File: config.mk
export PLATFORM = asap7
export DESIGN_NAME = multicycle_control
export DESIGN_NICKNAME = d
export VERILOG_FILES = /design/src/rtl/multicycle_control_pkg.sv /design/src/rtl/multicycle_control_ctrl_word_decode.sv /design/src/rtl/multicycle_control.sv
export SDC_FILE = /design/constraint.sdc
export NUM_CORES = 1
export LEC_CHECK = 0
export BUFFER_PORTS_ARGS = -buffer_cell BUFx2_ASAP7_75t_R
export CAP_MARGIN = 20
export CORE_MARGIN = 0.75
export CORE_UTILIZATION = 50
export CORNER = BC
export CTS_CLUSTER_DIAMETER = 10
export DETAILED_ROUTE_END_ITERATION = 16
export PLACE_DENSITY = 0.85
export SLEW_MARGIN = 40
export SYNTH_ARGS = -nofsm -noshare
export SYNTH_HDL_FRONTEND = slang
export SYNTH_HIERARCHICAL = 1
export SYNTH_MINIMUM_KEEP_SIZE = 0
export SYNTH_SLANG_ARGS = --single-unit
File: constraint.sdc
# times in ps, capacitances in fF
create_clock -name i_clk -period 200 [get_ports i_clk]
set_input_delay 0 -clock i_clk [delete_from_list [all_inputs] [get_ports i_clk]]
set_output_delay 0 -clock i_clk [all_outputs]
set_load 1 [all_outputs]
File: src/rtl/multicycle_control_pkg.sv
// Shared encodings for the multi-cycle MIPS-subset controller: states,
// opcodes, mux select codes and the control-word struct.
package multicycle_ctrl_pkg;

  typedef enum logic [3:0] {
    S_FETCH    = 4'd0,
    S_DECODE   = 4'd1,
    S_MEM_ADDR = 4'd2,
    S_MEM_RD   = 4'd3,
    S_MEM_WB   = 4'd4,
    S_MEM_WR   = 4'd5,
    S_R_EX     = 4'd6,
    S_R_WB     = 4'd7,
    S_BEQ      = 4'd8,
    S_JMP      = 4'd9,
    S_ADDI_EX  = 4'd10,
    S_ADDI_WB  = 4'd11,
    S_TRAP     = 4'd12
  } state_e;

  localparam logic [5:0] OP_RTYPE = 6'b000000;
  localparam logic [5:0] OP_LW    = 6'b100011;
  localparam logic [5:0] OP_SW    = 6'b101011;
  localparam logic [5:0] OP_BEQ   = 6'b000100;
  localparam logic [5:0] OP_J     = 6'b000010;
  localparam logic [5:0] OP_ADDI  = 6'b001000;

  localparam logic [1:0] ALU_ADD   = 2'd0;
  localparam logic [1:0] ALU_SUB   = 2'd1;
  localparam logic [1:0] ALU_FUNCT = 2'd2;

  localparam logic [1:0] SRCB_RT      = 2'd0;
  localparam logic [1:0] SRCB_FOUR    = 2'd1;
  localparam logic [1:0] SRCB_IMM     = 2'd2;
  localparam logic [1:0] SRCB_IMM_SH2 = 2'd3;

  localparam logic [1:0] PCSRC_ALU    = 2'd0;
  localparam logic [1:0] PCSRC_ALUOUT = 2'd1;
  localparam logic [1:0] PCSRC_JUMP   = 2'd2;

  typedef struct packed {
    logic       pc_write;
    logic       pc_write_cond;
    logic       iord;
    logic       mem_read;
    logic       mem_write;
    logic       ir_write;
    logic       reg_dst;
    logic       mem_to_reg;
    logic       reg_write;
    logic       alu_src_a;
    logic [1:0] alu_src_b;
    logic [1:0] alu_op;
    logic [1:0] pc_source;
  } ctrl_word_t;

endpackage

File: src/rtl/multicycle_control_ctrl_word_decode.sv
// Moore control-word decoder: state in, datapath enables and mux selects out.
module ctrl_word_decode
  import multicycle_ctrl_pkg::*;
(
  input  state_e     i_state,
  output ctrl_word_t o_cw
);

  always_comb begin
    o_cw = '0;
    case (i_state)
      S_FETCH: begin
        o_cw.mem_read  = 1'b1;
        o_cw.ir_write  = 1'b1;
        o_cw.alu_src_b = SRCB_FOUR;
        o_cw.alu_op    = ALU_ADD;
        o_cw.pc_source = PCSRC_ALU;
        o_cw.pc_write  = 1'b1;
      end
      // Branch target is precomputed here while the opcode is dispatched.
      S_DECODE:   o_cw.alu_src_b = SRCB_IMM_SH2;
      S_MEM_ADDR: begin
        o_cw.alu_src_a = 1'b1;
        o_cw.alu_src_b = SRCB_IMM;
      end
      S_MEM_RD: begin
        o_cw.mem_read = 1'b1;
        o_cw.iord     = 1'b1;
      end
      S_MEM_WB: begin
        o_cw.reg_write  = 1'b1;
        o_cw.mem_to_reg = 1'b1;
      end
      S_MEM_WR: begin
        o_cw.mem_write = 1'b1;
        o_cw.iord      = 1'b1;
      end
      S_R_EX: begin
        o_cw.alu_src_a = 1'b1;
        o_cw.alu_src_b = SRCB_RT;
        o_cw.alu_op    = ALU_FUNCT;
      end
      S_R_WB: begin
        o_cw.reg_write = 1'b1;
        o_cw.reg_dst   = 1'b1;
      end
      S_BEQ: begin
        o_cw.alu_src_a     = 1'b1;
        o_cw.alu_src_b     = SRCB_RT;
        o_cw.alu_op        = ALU_SUB;
        o_cw.pc_write_cond = 1'b1;
        o_cw.pc_source     = PCSRC_ALUOUT;
      end
      S_JMP: begin
        o_cw.pc_write  = 1'b1;
        o_cw.pc_source = PCSRC_JUMP;
      end
      S_ADDI_EX: begin
        o_cw.alu_src_a = 1'b1;
        o_cw.alu_src_b = SRCB_IMM;
      end
      S_ADDI_WB: o_cw.reg_write = 1'b1;
      default:   o_cw = '0;
    endcase
  end

endmodule

File: src/rtl/multicycle_control.sv
// Multi-cycle sequencing controller: state register, dispatch, sticky Illegal,
// reset gating of strobes and PC_En. Optional MEM_WAIT_EN stalls memory states.
module multicycle_control
  import multicycle_ctrl_pkg::*;
#(
  parameter int OPCODE_W = 6,
  parameter int STATE_W  = 4
) (
  input  logic                i_clk,
  input  logic                i_reset,
  input  logic [OPCODE_W-1:0] i_opcode,
  input  logic                i_zero,
  input  logic                i_mem_ready,
  output logic                o_pc_en,
  output logic                o_iord,
  output logic                o_mem_read,
  output logic                o_mem_write,
  output logic                o_ir_write,
  output logic                o_reg_dst,
  output logic                o_mem_to_reg,
  output logic                o_reg_write,
  output logic                o_alu_src_a,
  output logic [1:0]          o_alu_src_b,
  output logic [1:0]          o_alu_op,
  output logic [1:0]          o_pc_source,
  output logic [STATE_W-1:0]  o_state,
  output logic                o_illegal
);

  state_e     r_state, w_next, w_dec_state;
  ctrl_word_t w_cw;
  logic       r_illegal;
  logic       w_mem_ok;
  logic       w_fetch_gate;

`ifdef MEM_WAIT_EN
  assign w_mem_ok = i_mem_ready;
`else
  logic w_unused_mem_ready;
  assign w_unused_mem_ready = i_mem_ready;
  assign w_mem_ok           = 1'b1;
`endif

  always_ff @(posedge i_clk) begin
    if (i_reset) begin
      r_state   <= S_FETCH;
      r_illegal <= 1'b0;
    end else begin
      r_state <= w_next;
      if (w_next == S_TRAP) r_illegal <= 1'b1;
    end
  end

  always_comb begin
    w_next = r_state;
    case (r_state)
      S_FETCH: w_next = w_mem_ok ? S_DECODE : S_FETCH;
      S_DECODE: begin
        case (i_opcode)
          OP_RTYPE:     w_next = S_R_EX;
          OP_LW, OP_SW: w_next = S_MEM_ADDR;
          OP_BEQ:       w_next = S_BEQ;
          OP_J:         w_next = S_JMP;
          OP_ADDI:      w_next = S_ADDI_EX;
          default:      w_next = S_TRAP;
        endcase
      end
      // Opcode is re-read here; anything other than lw/sw is treated as illegal.
      S_MEM_ADDR: begin
        case (i_opcode)
          OP_LW:   w_next = S_MEM_RD;
          OP_SW:   w_next = S_MEM_WR;
          default: w_next = S_TRAP;
        endcase
      end
      S_MEM_RD:  w_next = w_mem_ok ? S_MEM_WB : S_MEM_RD;
      S_MEM_WR:  w_next = w_mem_ok ? S_FETCH : S_MEM_WR;
      S_R_EX:    w_next = S_R_WB;
      S_ADDI_EX: w_next = S_ADDI_WB;
      S_MEM_WB, S_R_WB, S_BEQ, S_JMP, S_ADDI_WB: w_next = S_FETCH;
      S_TRAP:    w_next = S_TRAP;
      default:   w_next = S_FETCH;
    endcase
  end

  // During reset the outputs show the FETCH decode with all strobes gated off.
  assign w_dec_state = i_reset ? S_FETCH : r_state;

  ctrl_word_decode u_dec (
    .i_state (w_dec_state),
    .o_cw    (w_cw)
  );

  // A stalled fetch must not advance the PC or reload IR.
  assign w_fetch_gate = (w_dec_state == S_FETCH) ? w_mem_ok : 1'b1;

  assign o_pc_en      = ~i_reset & ((w_cw.pc_write & w_fetch_gate) | (w_cw.pc_write_cond & i_zero));
  assign o_ir_write   = ~i_reset & w_cw.ir_write & w_fetch_gate;
  assign o_mem_read   = ~i_reset & w_cw.mem_read;
  assign o_mem_write  = ~i_reset & w_cw.mem_write;
  assign o_reg_write  = ~i_reset & w_cw.reg_write;
  assign o_iord       = w_cw.iord;
  assign o_reg_dst    = w_cw.reg_dst;
  assign o_mem_to_reg = w_cw.mem_to_reg;
  assign o_alu_src_a  = w_cw.alu_src_a;
  assign o_alu_src_b  = w_cw.alu_src_b;
  assign o_alu_op     = w_cw.alu_op;
  assign o_pc_source  = w_cw.pc_source;
  assign o_state      = STATE_W'(w_dec_state);
  assign o_illegal    = r_illegal & ~i_reset;

endmodule

File: asap7_excerpts/config.mk
# Excerpt of asap7/config.mk
# A value set with ?= is a default, which the design's own settings replace.
export DONT_USE_CELLS          = *x1p*_ASAP7* *xp*_ASAP7*
export DONT_USE_CELLS          += SDF* ICG*
export IO_PLACER_H             ?= M4
export IO_PLACER_V             ?= M5
export MIN_ROUTING_LAYER       ?= M2
export MIN_CLK_ROUTING_LAYER   ?= M4
export MAX_ROUTING_LAYER       ?= M7
File: asap7_excerpts/tech.lef
# Excerpt of asap7/lef/asap7_tech_1x_201209.lef
LAYER M1
  TYPE ROUTING ;
  DIRECTION VERTICAL ;
  PITCH 0.036 ;
  WIDTH 0.018 ;
END M1
LAYER M2
  TYPE ROUTING ;
  DIRECTION HORIZONTAL ;
  WIDTH 0.018 ;
  PITCH 0.045 0.036 ;
END M2
LAYER M3
  TYPE ROUTING ;
  DIRECTION VERTICAL ;
  PITCH 0.036 ;
  WIDTH 0.018 ;
END M3
LAYER M4
  TYPE ROUTING ;
  DIRECTION HORIZONTAL ;
  PITCH 0.048 ;
  WIDTH 0.024 ;
END M4
LAYER M5
  TYPE ROUTING ;
  DIRECTION VERTICAL ;
  PITCH 0.048 ;
  WIDTH 0.024 ;
END M5
LAYER M6
  TYPE ROUTING ;
  DIRECTION HORIZONTAL ;
  PITCH 0.064 ;
  WIDTH 0.032 ;
END M6
LAYER M7
  TYPE ROUTING ;
  DIRECTION VERTICAL ;
  PITCH 0.064 ;
  WIDTH 0.032 ;
  TYPE ROUTING ;
  DIRECTION VERTICAL ;
END M7
# Excerpt of asap7/lef/asap7sc7p5t_28_R_1x_220121a.lef
SITE asap7sc7p5t
  CLASS CORE ;
  SIZE 0.054 BY 0.270 ;
END asap7sc7p5t
File: asap7_excerpts/setRC.tcl
# Excerpt of asap7/setRC.tcl
# kohm/um and fF/um, for estimates until the routed wires are extracted.
set_layer_rc -layer M2 -resistance 4.62311E-02 -capacitance 1.84542E-01
set_layer_rc -layer M3 -resistance 3.63251E-02 -capacitance 1.53955E-01
set_layer_rc -layer M4 -resistance 2.03083E-02 -capacitance 1.89434E-01
set_layer_rc -layer M5 -resistance 1.93005E-02 -capacitance 1.71593E-01
set_layer_rc -layer M6 -resistance 1.18619E-02 -capacitance 1.76146E-01
set_layer_rc -layer M7 -resistance 1.25311E-02 -capacitance 1.47030E-01
set_wire_rc -signal -resistance 3.23151E-02 -capacitance 1.73323E-01
set_wire_rc -clock -resistance 5.13971E-02 -capacitance 1.44549E-01
File: asap7_excerpts/cells.lib
/* Excerpt of the cell library that the flow read, with its values unchanged. Cells: for some kinds
   of gate, the type with the most instances after synthesis (run 1). It also covers part of the
   worst setup path after layout (run 1). Delay tables are given for some arcs of that path, cut to
   the rows and columns near its slews and loads. Where several tables fit an arc's edges, the
   slowest sets its delay; tables that set no delay on this path are left out. All files have the
   units and conditions of the first. Other cells, attributes and tables are omitted. */
/* asap7/lib/NLDM/asap7sc7p5t_AO_RVT_FF_nldm_211120.lib.gz */
library (asap7sc7p5t_AO_RVT_FF_nldm_211120) {
  delay_model : table_lookup;
  capacitive_load_unit (1,ff);
  leakage_power_unit : "1pW";
  time_unit : "1ps";
  voltage_unit : "1V";
  nom_temperature : 0;
  nom_voltage : 0.77;
  operating_conditions (PVT_0P77V_0C) {
    process : 1;
    temperature : 0;
    voltage : 0.77;
  }
  lu_table_template (delay_template_7x7_x1) {
    variable_1 : input_net_transition;
    variable_2 : total_output_net_capacitance;
  }
  cell (AO21x1_ASAP7_75t_R) {
    area : 0.08748;
    pin (Y) {
      direction : output;
      function : "(A1 * A2) + (B)";
      max_capacitance : 46.08;
      timing () {
        related_pin : "B";
        timing_sense : positive_unate;
        timing_type : combinational;
        when : "(!A1 * A2)";
        cell_fall (delay_template_7x7_x1) {
          index_1 ("5, 10");
          index_2 ("0.72, 1.44, 2.88");
          values ( \
            "14.9859, 17.1689, 20.9613", \
            "16.1007, 18.2854, 22.0666" \
          );
        }
      }
    }
    pin (A1) {
      direction : input;
      capacitance : 0.620008;
    }
    pin (A2) {
      direction : input;
      capacitance : 0.634173;
    }
    pin (B) {
      direction : input;
      capacitance : 0.634463;
    }
  }
}
/* asap7/lib/NLDM/asap7sc7p5t_INVBUF_RVT_FF_nldm_220122.lib.gz */
library (asap7sc7p5t_INVBUF_RVT_FF_nldm_211120) {
  lu_table_template (delay_template_7x7_x1) {
    variable_1 : input_net_transition;
    variable_2 : total_output_net_capacitance;
  }
  cell (BUFx2_ASAP7_75t_R) {
    area : 0.0729;
    leakage_power () {
      value : 86.9786;
    }
    pin (Y) {
      direction : output;
      function : "A";
      max_capacitance : 92.16;
      timing () {
        related_pin : "A";
        timing_sense : positive_unate;
        timing_type : combinational;
        cell_fall (delay_template_7x7_x1) {
          index_1 ("5, 10");
          index_2 ("1.44, 2.88");
          values ( \
            "13.3951, 15.6055", \
            "15.033, 17.2451" \
          );
        }
      }
    }
    pin (A) {
      direction : input;
      capacitance : 0.577042;
    }
  }
  cell (INVx1_ASAP7_75t_R) {
    area : 0.04374;
    leakage_power () {
      value : 32.6162;
    }
    pin (Y) {
      direction : output;
      function : "!A";
      max_capacitance : 46.08;
      timing () {
        related_pin : "A";
        timing_sense : negative_unate;
        timing_type : combinational;
        cell_fall (delay_template_7x7_x1) {
          index_1 ("5, 10, 20");
          index_2 ("0.72, 1.44");
          values ( \
            "4.69356, 6.37879", \
            "5.91043, 7.93671", \
            "7.4414, 10.1602" \
          );
        }
      }
    }
    pin (A) {
      direction : input;
      capacitance : 0.683716;
    }
  }
}
/* asap7/lib/NLDM/asap7sc7p5t_SIMPLE_RVT_FF_nldm_211120.lib.gz */
library (asap7sc7p5t_SIMPLE_RVT_FF_nldm_250407) {
  lu_table_template (delay_template_7x7) {
    variable_1 : input_net_transition;
    variable_2 : total_output_net_capacitance;
  }
  cell (AND2x2_ASAP7_75t_R) {
    area : 0.08748;
    cell_leakage_power : 91.3895;
    leakage_power () {
      value : 91.3895;
    }
    pin (Y) {
      direction : output;
      function : "(A * B)";
      max_capacitance : 92.16;
    }
    pin (A) {
      direction : input;
      capacitance : 0.565527;
    }
    pin (B) {
      direction : input;
      capacitance : 0.577011;
    }
  }
  cell (NOR2x2_ASAP7_75t_R) {
    area : 0.1458;
    pin (Y) {
      direction : output;
      function : "(!A * !B)";
      max_capacitance : 92.16;
      timing () {
        related_pin : "A";
        timing_sense : negative_unate;
        timing_type : combinational;
        cell_fall (delay_template_7x7) {
          index_1 ("40, 80");
          index_2 ("2.88, 5.76, 11.52, 23.04");
          values ( \
            "16.8085, 21.8272, 29.9906, 43.7167", \
            "21.8517, 28.4557, 39.1611, 55.9979" \
          );
        }
      }
    }
    pin (A) {
      direction : input;
      capacitance : 2.10831;
    }
    pin (B) {
      direction : input;
      capacitance : 2.22658;
    }
  }
  cell (OR3x1_ASAP7_75t_R) {
    area : 0.08748;
    cell_leakage_power : 72.8067;
    leakage_power () {
      value : 72.8067;
    }
    pin (Y) {
      direction : output;
      function : "(A) + (B) + (C)";
      max_capacitance : 46.08;
      timing () {
        related_pin : "C";
        timing_sense : positive_unate;
        timing_type : combinational;
        cell_rise (delay_template_7x7) {
          index_1 ("5, 10");
          index_2 ("0.72, 1.44");
          values ( \
            "10.8984, 13.0172", \
            "12.4113, 14.5187" \
          );
        }
      }
    }
    pin (A) {
      direction : input;
      capacitance : 0.653695;
    }
    pin (B) {
      direction : input;
      capacitance : 0.613187;
    }
    pin (C) {
      direction : input;
      capacitance : 0.646268;
    }
  }
}
/* asap7/lib/NLDM/asap7sc7p5t_SEQ_RVT_FF_nldm_220123.lib */
library (asap7sc7p5t_SEQ_RVT_FF_nldm_220123) {
  lu_table_template (delay_template_7x7) {
    variable_1 : input_net_transition;
    variable_2 : total_output_net_capacitance;
  }
  cell (DFFHQNx1_ASAP7_75t_R) {
    area : 0.2916;
    pin (QN) {
      direction : output;
      function : "IQN";
      max_capacitance : 46.08;
      timing () {
        related_pin : "CLK";
        timing_sense : non_unate;
        timing_type : rising_edge;
        cell_rise (delay_template_7x7) {
          index_1 ("5, 10");
          index_2 ("2.88, 5.76");
          values ( \
            "42.5329, 51.6495", \
            "44.0722, 53.2093" \
          );
        }
      }
    }
    pin (CLK) {
      direction : input;
      capacitance : 0.52201;
    }
    pin (D) {
      direction : input;
      capacitance : 0.62135;
    }
    ff (IQN,IQNN) {
      clocked_on : "CLK";
      next_state : "!D";
    }
  }
}
Cells and area after synthesis (run 1), for the excerpt's cell types

Cells by type:

| cell             | number | area (um2) |
|---|---|---|
| INVx1            | 13     | 0.569 |
| AND2x2           | 9      | 0.787 |
| OR3x1            | 6      | 0.525 |
| BUFx2            | 6      | 0.437 |
| DFFHQNx1         | 5      | 1.458 |
| AO21x1           | 5      | 0.437 |
| NOR2x2           | 1      | 0.146 |
| other types (20) | 57     | 6.153 |
| all cells        | 102    | 10.512 |

Worst setup path after layout (run 1), arc by arc

Loads are pin plus wire capacitance. Wire resistance can move a delay away from a plain table lookup.

Path type: flip-flop to output port
Clock arrival at the launching flip-flop: 26.2 ps

Arcs:

| cell     | timing arc | edge in and out | wire delay to the input (ps) | input transition (ps) | fanout | load capacitance (fF) | cell delay (ps) | output arrival (ps) |
|---|---|---|---|---|---|---|---|---|
| DFFHQNx1 | CLK->QN    | rise->rise      | 0.0                          | 8.9                   | 5      | 5.42                  | 51.5            | 77.7 |
| NOR2x2   | A->Y       | rise->fall      | 0.3                          | 41.4                  | 9      | 8.09                  | 25.0            | 102.9 |
| XOR2x2   | B->Y       | fall->rise      | 0.8                          | 32.3                  | 1      | 0.67                  | 29.7            | 133.4 |
| OR3x1    | C->Y       | rise->rise      | 0.0                          | 7.1                   | 1      | 0.71                  | 11.5            | 144.9 |
| INVx1    | A->Y       | rise->fall      | 0.1                          | 7.4                   | 1      | 0.67                  | 5.1             | 150.1 |
| AO21x1   | B->Y       | fall->fall      | 0.1                          | 5.6                   | 1      | 0.61                  | 14.8            | 165.0 |
| AND2x2   | B->Y       | fall->fall      | 0.0                          | 6.6                   | 1      | 0.61                  | 13.2            | 178.2 |
| BUFx2    | A->Y       | fall->fall      | 0.0                          | 6.4                   | 1      | 1.16                  | 13.4            | 191.6 |

Arrival time: 191.7 ps
Data required time: 200.0 ps
Setup slack: 8.3 ps

==> results of run 1 <==
routing by layer:
metal | global-route usage (%) | part of all wire (%)
M7 | 0 | 0
M6 | 0 | 0
M5 | 2.60 | 3.0
M4 | 1.79 | 11
M3 | 16.4 | 52
M2 | 13.5 | 34
power breakdown:
part           internal (W)  switching (W)
clock             0.0000262      0.0000157
combinational     0.0000593      0.0000439
sequential        0.0000446     0.00000627
total              0.000130      0.0000658
flip-flops by register name, indices dropped and copies added, names as in the netlist:
signal and count:
r_state 4, r_illegal 1
how the worst min path moves through the flow:
stage | depth (start not counted) | endpoint | slack (ps)
after floorplan | 2 | r_state[1]$_SDFF_PP0_ | 14
after global placement | 2 | r_state[1]$_SDFF_PP0_ | 15
after detailed placement | 2 | r_state[1]$_SDFF_PP0_ | 15
after CTS | 3 | r_state[1]$_SDFF_PP0_ | 1
after global routing | 3 | r_state[1]$_SDFF_PP0_ | 3
final | 3 | r_state[1]$_SDFF_PP0_ | 3
critical path, stage by stage (launching register included):
cell      delay [ps]
DFFHQNx1          52
NOR2x2            25
XOR2x2            30
OR3x1             12
INVx1              5
AO21x1            15
AND2x2            13
BUFx2             13
cell families after synthesis:
logic type	synth area share, %
xor+xnor	10.8
buf+inv	16.2
compound gates	17.8
simple gates	41.3
flops	13.9
cells in the final DEF (no fill, tap or decap), drive strengths merged, types with 3 or more instances in the layout:
master / count
BUF: 38
INV: 15
AND3: 10
AND2: 9
OR3: 6
AND4: 6
AO21: 6
NOR2: 6
OA21: 5
XOR2: 5
DFFHQN: 5
OR4: 4
NAND2: 3
AOI21: 3
OA211: 3
timing repair:
item / CTS / global route
setup endpoints to repair: 5 / 1
resized for setup: 3 / 2
hold buffers: 1 / 0
gates cloned: 0 / 0
endpoints found under the hold margin: 1 / 0
stage by stage:
step                utilization (%)  setup WS (ps)
floorplan                         -           26.5
global placement               65.8           21.4
detailed placement             65.8           19.1
CTS                            68.6           2.21
global route                   68.8           2.11
finish                         68.8           8.29
final cells by class:
type	count	area [sq um]	share of cell area, %
multi-input combinational	71	7.52	55.8
timing repair buffer	34	2.55	18.9
sequential	5	1.49	11.0
tap	32	0.933	6.93
inverter	15	0.685	5.09
clock buffer	4	0.292	2.16
==> flow_summary.yaml, run 1 <==
setup_path:
  critPathCapture: "o_pc_en"
  arrival_ps: 192
  r2r_end: "r_illegal$_SDFFE_PP0P_"
  crit_type: "reg -> out"
  cp_max_fo: 9
  cp-startpoint: "r_state[3]$_SDFF_PP0_"
  reg2reg_slack_ps: 36
  reg2reg_depth: 5
  critPathLaunchType: "register"
  r2r_start: "r_state[1]$_SDFF_PP0_"
  worst_setup_path_end_kind: "primary output"
  critical_path_required_ps: 200
drt:
  wl_um: 200
  first_pass_iters: 2
  wl_m3_um: 104
  routed_via_density: 5.89
  wire_per_inst_um: 1.24
  drcViolationCount: 0
  ant_nets: 0
  wl_m4_um: 22
  drt_iter0_drc: 13
  wl_m2_um: 67
  vias: 949
power:
  vdd_drop_max_v: 0.00338
  power_w: 0.000196
  p_leak_nw: 9.81
  powerDensity_nw_per_um2: 14500
logic_synthesis:
  synthTopCellsByArea: "DFFHQNx1 (14%), AND2x2 (7.5%), AND3x1 (6.7%)"
  synth_top_area_cell: "DFFHQNx1"
  synth_most_common_cell: "INVx1"
  syn_nets: 112
  ys_ff_latch: 5
  syn_area_per_cell_sq_um: 0.103
  ys_top_cells_by_count: "INVx1 (13), AND2x2 (9), AND3x1 (8)"
  yosysWarningCount: 33
  synth.top_cell.area_share_pct: 13.9
  syn_inst: 102
  netlist_area_sq_um: 10.5
  synth-seq-area-share_pct: 13.9
  ys_types: 27
  synthFlopType: "DFFHQNx1"
  synth_async_sr_flop_share_pct: 0
timing:
  fin_crit_ps: 192
  setup_viol: 0
  holdWs_ps: 3.22
  slew_violations: 0
  grt_setup_unrepaired: "false"
  worst-slew-pin-transition_ps: 46.9
  setup_tns_ps: 0
  finalHoldViolations: 0
  timing.slew.headroom_pct: 85.3
  max_freq_ghz: 5.22
  finalCritPeriodShare_pct: 95.9
  fin_skew_ps: 0.956
clock_network:
  path_clk_slew_ps: 9
  clock_sinks: 5
  cts_max_path_buffers: 2
  tritoncts: "done"
  root_buffer: "BUFx2"
  clk_latency_ps: 26
  htreeDepth: 1
  cts_setup_buffers: 0
  cts_buffers: 3
cells_and_area:
  area_delta_synth_final_pct: 28.2
  n_fill_cell: 113
  drive_gt1_share_pct: 57.4
  layoutNonFillerInstCount: 161
  finish.instance_area_sq_um: 13.5
  diodes: 0
  nets: 140
floorplanning:
  core_sq_um: 19.6
  die_width_um: 6.09
  die_h_um: 6.09
  num_rows: 16
  start_util_pct: 53.6
  dieArea_sq_um: 37.0
  io_pins: 30
flow_run:
  maxCapViolCount: 0
worst_hold_path:
  hold_class: "in -> reg"
  min_from: "i_reset"
global_routing:
  grt_pass1_wl_um: 341
  grt_max_degree: 12
  overflow: 0
  grt_pass1_vias: 916
  grtUsageTotal_pct: 7.12
place:
  placed_cells: 156
  globalplace.congestion: 0.483
  port_buffers: 28
  placed_area_sq_um: 12.9
  dp_hpwl_um: 170
run_status:
  outcome: "finished clean"
(Power assumes the default switching activity.)
==> run 2: changes to the inputs <==
--- a/config.mk
+++ b/config.mk
@@ -8,11 +8,11 @@
 export BUFFER_PORTS_ARGS = -buffer_cell BUFx2_ASAP7_75t_R
 export CAP_MARGIN = 20
 export CORE_MARGIN = 0.75
-export CORE_UTILIZATION = 50
+export CORE_UTILIZATION = 45
 export CORNER = BC
 export CTS_CLUSTER_DIAMETER = 10
 export DETAILED_ROUTE_END_ITERATION = 16
-export PLACE_DENSITY = 0.85
+export PLACE_DENSITY = 0.82
 export SLEW_MARGIN = 40
 export SYNTH_ARGS = -nofsm -noshare
 export SYNTH_HDL_FRONTEND = slang
==> constraint.sdc (replaced) <==
# times in ps, capacitances in fF
create_clock -name i_clk -period 170 [get_ports i_clk]
set_input_delay 0 -clock i_clk [delete_from_list [all_inputs] [get_ports i_clk]]
set_output_delay 0 -clock i_clk [all_outputs]
set_load 5 [all_outputs]
==> run 2 against run 1 <==
Effect of this change:
- the flow now finishes with violations (negative setup slack)
- count of clock-buffer cells in the layout unchanged
- power increased by 41%
- sequential share of layout area decreased by 1.4 points
- worst hold slack improved by 5.8 ps
- via count increased by 13%
- combinational power increased by 63%
- design area increased by 14%
- global-route usage increased by 0.091 points
- non-clock buffer count increased by 11
- wire length increased by 23%
- register-to-register slack got worse by 34 ps
- clock power increased by 22%
- largest cell class unchanged
==> flow_summary.yaml, run 2 (same netlist as run 1, synthesis figures left out) <==
power:
  vdd_drop_max_v: 0.00618
  powerDensity_nw_per_um2: 18000
  p_leak_nw: 12.3
  power_w: 0.000276
clock_network:
  clk_latency_ps: 27
  tritoncts: "done"
  htreeDepth: 1
  path_clk_slew_ps: 9
  clock_sinks: 5
  root_buffer: "BUFx2"
  cts_max_path_buffers: 2
  cts_buffers: 3
floorplanning:
  dieArea_sq_um: 40.1
  die_h_um: 6.33
  die_width_um: 6.33
  num_rows: 17
  core_sq_um: 22.1
  io_pins: 30
  start_util_pct: 47.7
timing:
  grt_setup_unrepaired: "true"
  fin_crit_ps: 178
  worst-slew-pin-transition_ps: 50.0
  slew_violations: 0
  holdWs_ps: 9.00
  max_freq_ghz: 5.60
  finalCritPeriodShare_pct: 105
  finalHoldViolations: 0
  setup_viol: 6
  timing.slew.headroom_pct: 84.4
  setup_tns_ps: -32.9
  setup_ws_ps: -8.41
  fin_skew_ps: 1.55
worst_hold_path:
  hold_path_end: "r_state[1]$_SDFF_PP0_"
  min_path_cells: 3
  min_from: "i_reset"
  hold_class: "in -> reg"
cells_and_area:
  largest_register_ffs: 4
  finish.instance_area_sq_um: 15.4
  final_cell_mix: "BUFx2 (27), BUFx3 (13), INVx1 (10)"
  regMostFlops: "r_state"
  area_delta_synth_final_pct: 46.2
  nets: 151
  largestRegisters: "r_state x4, r_illegal x1"
  final_common_cell: "BUFx2"
  utilization_pct: 69.7
  diodes: 0
  drive_gt1_share_pct: 64.3
drt:
  drcViolationCount: 0
  wl_um: 245
  wire_per_inst_um: 1.41
  vias: 1068
  first_pass_iters: 2
  ant_nets: 0
  drt_iter0_drc: 13
  routed_via_density: 6.14
setup_path:
  r2r_end: "r_illegal$_SDFFE_PP0P_"
  r2r_start: "r_state[0]$_SDFF_PP0_"
  crit_buf_inv: 2
  critical_path_required_ps: 170
  critPathLaunchType: "register"
  cp_max_fo: 7
  arrival_ps: 178
  reg2reg_depth: 6
  cp_slowest_stage_delay_ps: 44
  crit_type: "reg -> out"
  reg2reg_slack_ps: 2
  worst_setup_path_end_kind: "primary output"
  cpMaxStageDelayCell: "DFFHQNx2"
  critical-path-top-delay-family: "simple AND/OR/NAND/NOR gates"
  cp_cell_sequence: "BUFx6f, NOR2x2, NOR2x2, AND3x4, AO21x1, AND2x2, BUFx6f"
global_routing:
  grt_max_degree: 11
  grtUsageTotal_pct: 7.21
  overflow: 0
  grt_pass1_vias: 936
  grt_pass1_wl_um: 387
run_status:
  violations: "negative setup slack"
  outcome: "complete, but fails checks"
place:
  globalplace.congestion: 0.513
  dp_hpwl_um: 178
  port_buffers: 28
  placed_area_sq_um: 13.9
flow_run:
  maxCapViolCount: 0
## run 2: cell count changes in the layout (fill, tap and decap cells not counted), sizes merged
cell / delta
BUF: +11
## run 2: per-stage QoR
step | setup WS (ps) | cells
2_1_floorplan | -1.10 | 102
3_3_place_gp | 6.24 | 162
4_1_cts | -7.85 | 173
5_1_grt | -13.5 | 174
3_5_place_dp | 4.37 | 162
6_report | -8.41 | 174
## run 2: worst max path at each step
stage / to / start / cells after the start
after global placement: r_illegal$_SDFFE_PP0P_ / r_state[0]$_SDFF_PP0_ / 6
after global routing: o_pc_en / r_state[1]$_SDFF_PP0_ / 7
after detailed placement: o_pc_en / r_state[2]$_SDFF_PP0_ / 6
after floorplan: o_pc_en / r_state[0]$_SDFF_PP0_ / 8
after CTS: o_pc_en / r_state[0]$_SDFF_PP0_ / 8
final: o_pc_en / r_state[1]$_SDFF_PP0_ / 7
## run 2: cell type report
| type | count | area [sq um] |
|---|---|---|
| Clock buffer | 4 | 0.292 |
| Sequential cell | 5 | 1.49 |
| Inverter | 15 | 0.744 |
| Fill cell | 127 | 6.69 |
| Multi-Input combinational cell | 71 | 7.76 |
| Tap cell | 34 | 0.991 |
| Timing Repair Buffer | 45 | 4.10 |
## run 2: where the power goes
part           switching (W)  leakage, nW  total (W)  internal [W]
clock              0.0000203        0.174  0.0000511     0.0000309
sequential        0.00000461        0.903  0.0000570     0.0000524
combinational      0.0000789         11.2   0.000168     0.0000891
## run 2: layer usage
metal | vias to the layer above | global-route usage, % | part of all wire, % | wire [um]
M4 | 20 | 1.14 | 8.6 | 21
M3 | 89 | 14.3 | 48 | 118
M5 | 0 | 2.80 | 3.3 | 8
M7 | - | 0 | 0 | 0
M2 | 541 | 16.7 | 40 | 97
M1 | 418 | - | - | -
M6 | 0 | 0 | 0 | 0
## run 2: what timing repair did
| action | 4_1_cts | 5_1_grt |
|---|---|---|
| hold buffers | 1 | 0 |
| pin swaps | 1 | 2 |
| resized for setup | 18 | 7 |
| setup endpoints to repair | 9 | 13 |
| setup buffers | 6 | 2 |
| endpoints found under the hold margin | 1 | 0 |
## run 2: worst reg2reg max path, stage by stage, from the launching register on
cell,delay [ps]
DFFHQNx1,44
BUFx3,23
INVx2,10
AND4x1,27
OA211x2,24
OR5x1,15
AND3x2,20
==> run 3: changes to the inputs <==
--- a/config.mk
+++ b/config.mk
@@ -7,8 +7,10 @@
 export LEC_CHECK = 0
 export BUFFER_PORTS_ARGS = -buffer_cell BUFx2_ASAP7_75t_R
 export CAP_MARGIN = 20
+export CELL_PAD_IN_SITES_DETAIL_PLACEMENT = 0
+export CELL_PAD_IN_SITES_GLOBAL_PLACEMENT = 1
 export CORE_MARGIN = 0.75
-export CORE_UTILIZATION = 45
+export CORE_UTILIZATION = 33
 export CORNER = BC
 export CTS_CLUSTER_DIAMETER = 10
 export DETAILED_ROUTE_END_ITERATION = 16
==> run 3 against run 2 <==
Effect of this change:
- the run still ends with negative setup slack unresolved
- largest power group unchanged
- die area is 27% higher
- core utilization shrank 19 points
- design area is 0.38% higher
==> flow_summary.yaml, run 3 (same netlist as run 1, synthesis figures left out) <==
setup_path:
  worst_setup_path_end_kind: "primary output"
  cp_cell_sequence: "NOR2x2, XOR2x2, OR3x1, INVx1, AO21x1, AND2x2, BUFx6f"
  cp_slowest_stage_delay_ps: 44
  critical_path_required_ps: 170
  critPathLaunchType: "register"
  cp_max_fo: 4
  arrival_ps: 174
  crit_type: "reg -> out"
  cpMaxStageDelayCell: "DFFHQNx1"
place:
  dp_hpwl_um: 176
  placed_area_sq_um: 14.1
  port_buffers: 28
  post-place-ws_ps: 1.47
  placed_cells: 169
  globalplace.congestion: 0.491
drt:
  wire_per_inst_um: 1.15
  wl_m3_um: 106
  routed_via_density: 5.25
  vias: 960
  wl_um: 210
  wl_m2_um: 76
  ant_nets: 0
  first_pass_iters: 2
  drt_iter0_drc: 9
  drcViolationCount: 0
  wl_m4_um: 16
  highest_layer: "M5"
floorplanning:
  start_util_pct: 34.7
  io_pins: 30
  num_rows: 20
  die_h_um: 7.14
  dieArea_sq_um: 51.0
  core_sq_um: 30.3
  die_width_um: 7.14
run_status:
  outcome: "complete, but fails checks"
  violations: "negative setup slack"
cells_and_area:
  area.sequential_sq_um: 1.49
  diodes: 0
  finish.instance_area_sq_um: 15.4
  multi_input_area_sq_um: 7.70
  final_common_cell: "BUFx2"
  n_fill_cell: 179
  regMostFlops: "r_state"
  nets: 154
  largestRegisters: "r_state x4, r_illegal x1"
  area_delta_synth_final_pct: 46.7
  layoutNonFillerInstCount: 183
  final_cell_mix: "BUFx2 (29), BUFx3 (19), INVx1 (11)"
  largest_register_ffs: 4
  drive_gt1_share_pct: 64.3
timing:
  setup_ws_ps: -3.84
  setup_viol: 3
  slew_violations: 0
  setup_tns_ps: -8.89
  finalCritPeriodShare_pct: 102
  fin_skew_ps: 1.11
  fin_crit_ps: 174
  max_freq_ghz: 5.75
  grt_setup_unrepaired: "true"
  worst-slew-pin-transition_ps: 46.8
  timing.slew.headroom_pct: 85.4
  finalHoldViolations: 0
clock_network:
  tritoncts: "done"
  clock_sinks: 5
  htreeDepth: 1
  root_buffer: "BUFx2"
  clk_latency_ps: 26
  cts_buffers: 3
  path_clk_slew_ps: 9
  cts_max_path_buffers: 2
power:
  power_w: 0.000271
  vdd_drop_max_v: 0.00668
  p_leak_nw: 12.0
  powerDensity_nw_per_um2: 17500
global_routing:
  grt_pass1_wl_um: 372
  grt_max_degree: 11
  grtUsageTotal_pct: 5.51
  grt_pass1_vias: 976
  overflow: 0
worst_hold_path:
  hold_class: "in -> reg"
flow_run:
  maxCapViolCount: 0
==> run 3: cell count changes in the layout (fill, tap and decap cells not counted), sizes merged <==
cell	delta
BUF	+3
==> run 3: area by class of cell <==
cell class                 count  share of cell area (%)
clock buffer                   4                    1.89
inverter                      15                    4.63
multi-input combinational     71                    49.9
sequential                     5                    9.64
tap                           40                    7.56
timing repair buffer          48                    26.4
==> run 3: where the power goes <==
group	total (W)	switching [W]	leakage [nW]	internal, W
clock network	0.0000485	0.0000177	0.174	0.0000308
logic	0.000164	0.0000757	10.9	0.0000888
registers	0.0000575	0.00000454	0.895	0.0000530
==> run 3: metal layers <==
metal / track usage (%) / up-vias
M1: - / 424
M3: 11.9 / 38
M2: 10.4 / 480
M4: 2.58 / 18
M5: 1.89 / 0
M6: 0 / 0
M7: 0 / -
==> run 3: metrics by stage <==
step | hold WS [ps] | util (%)
2_1_floorplan | 17.7 | -
3_3_place_gp | 19.6 | 46.3
3_5_place_dp | 19.8 | 46.3
4_1_cts | 4.60 | 50.5
5_1_grt | 4.90 | 50.9
6_report | 4.71 | 50.9
==> run 3: timing repair <==
action	CTS	global route
setup buffers	8	1
endpoints found under the setup margin	12	8
pin swaps	2	3
hold buffers	1	0
gates resized for setup	10	1
endpoints found under the hold margin	1	0
gates cloned	0	0
==> run 3: final timing paths <==
check                    startpoint                     end  slack [ps]  cells after the start
max           r_state[3]$_SDFF_PP0_                 o_pc_en          -4                      7
min                         i_reset   r_state[1]$_SDFF_PP0_           5                      3
max reg2reg   r_state[3]$_SDFF_PP0_  r_illegal$_SDFFE_PP0P_           3                      6
min reg2reg  r_illegal$_SDFFE_PP0P_  r_illegal$_SDFFE_PP0P_          65                      3
==> run 3: critical path: cells and delay by family (launching register included) <==
family,cells,cell delay (ps)
flops,1,44
simple gates,3,42
xor+xnor,1,27
buf+inv,2,19
compound gates,1,15
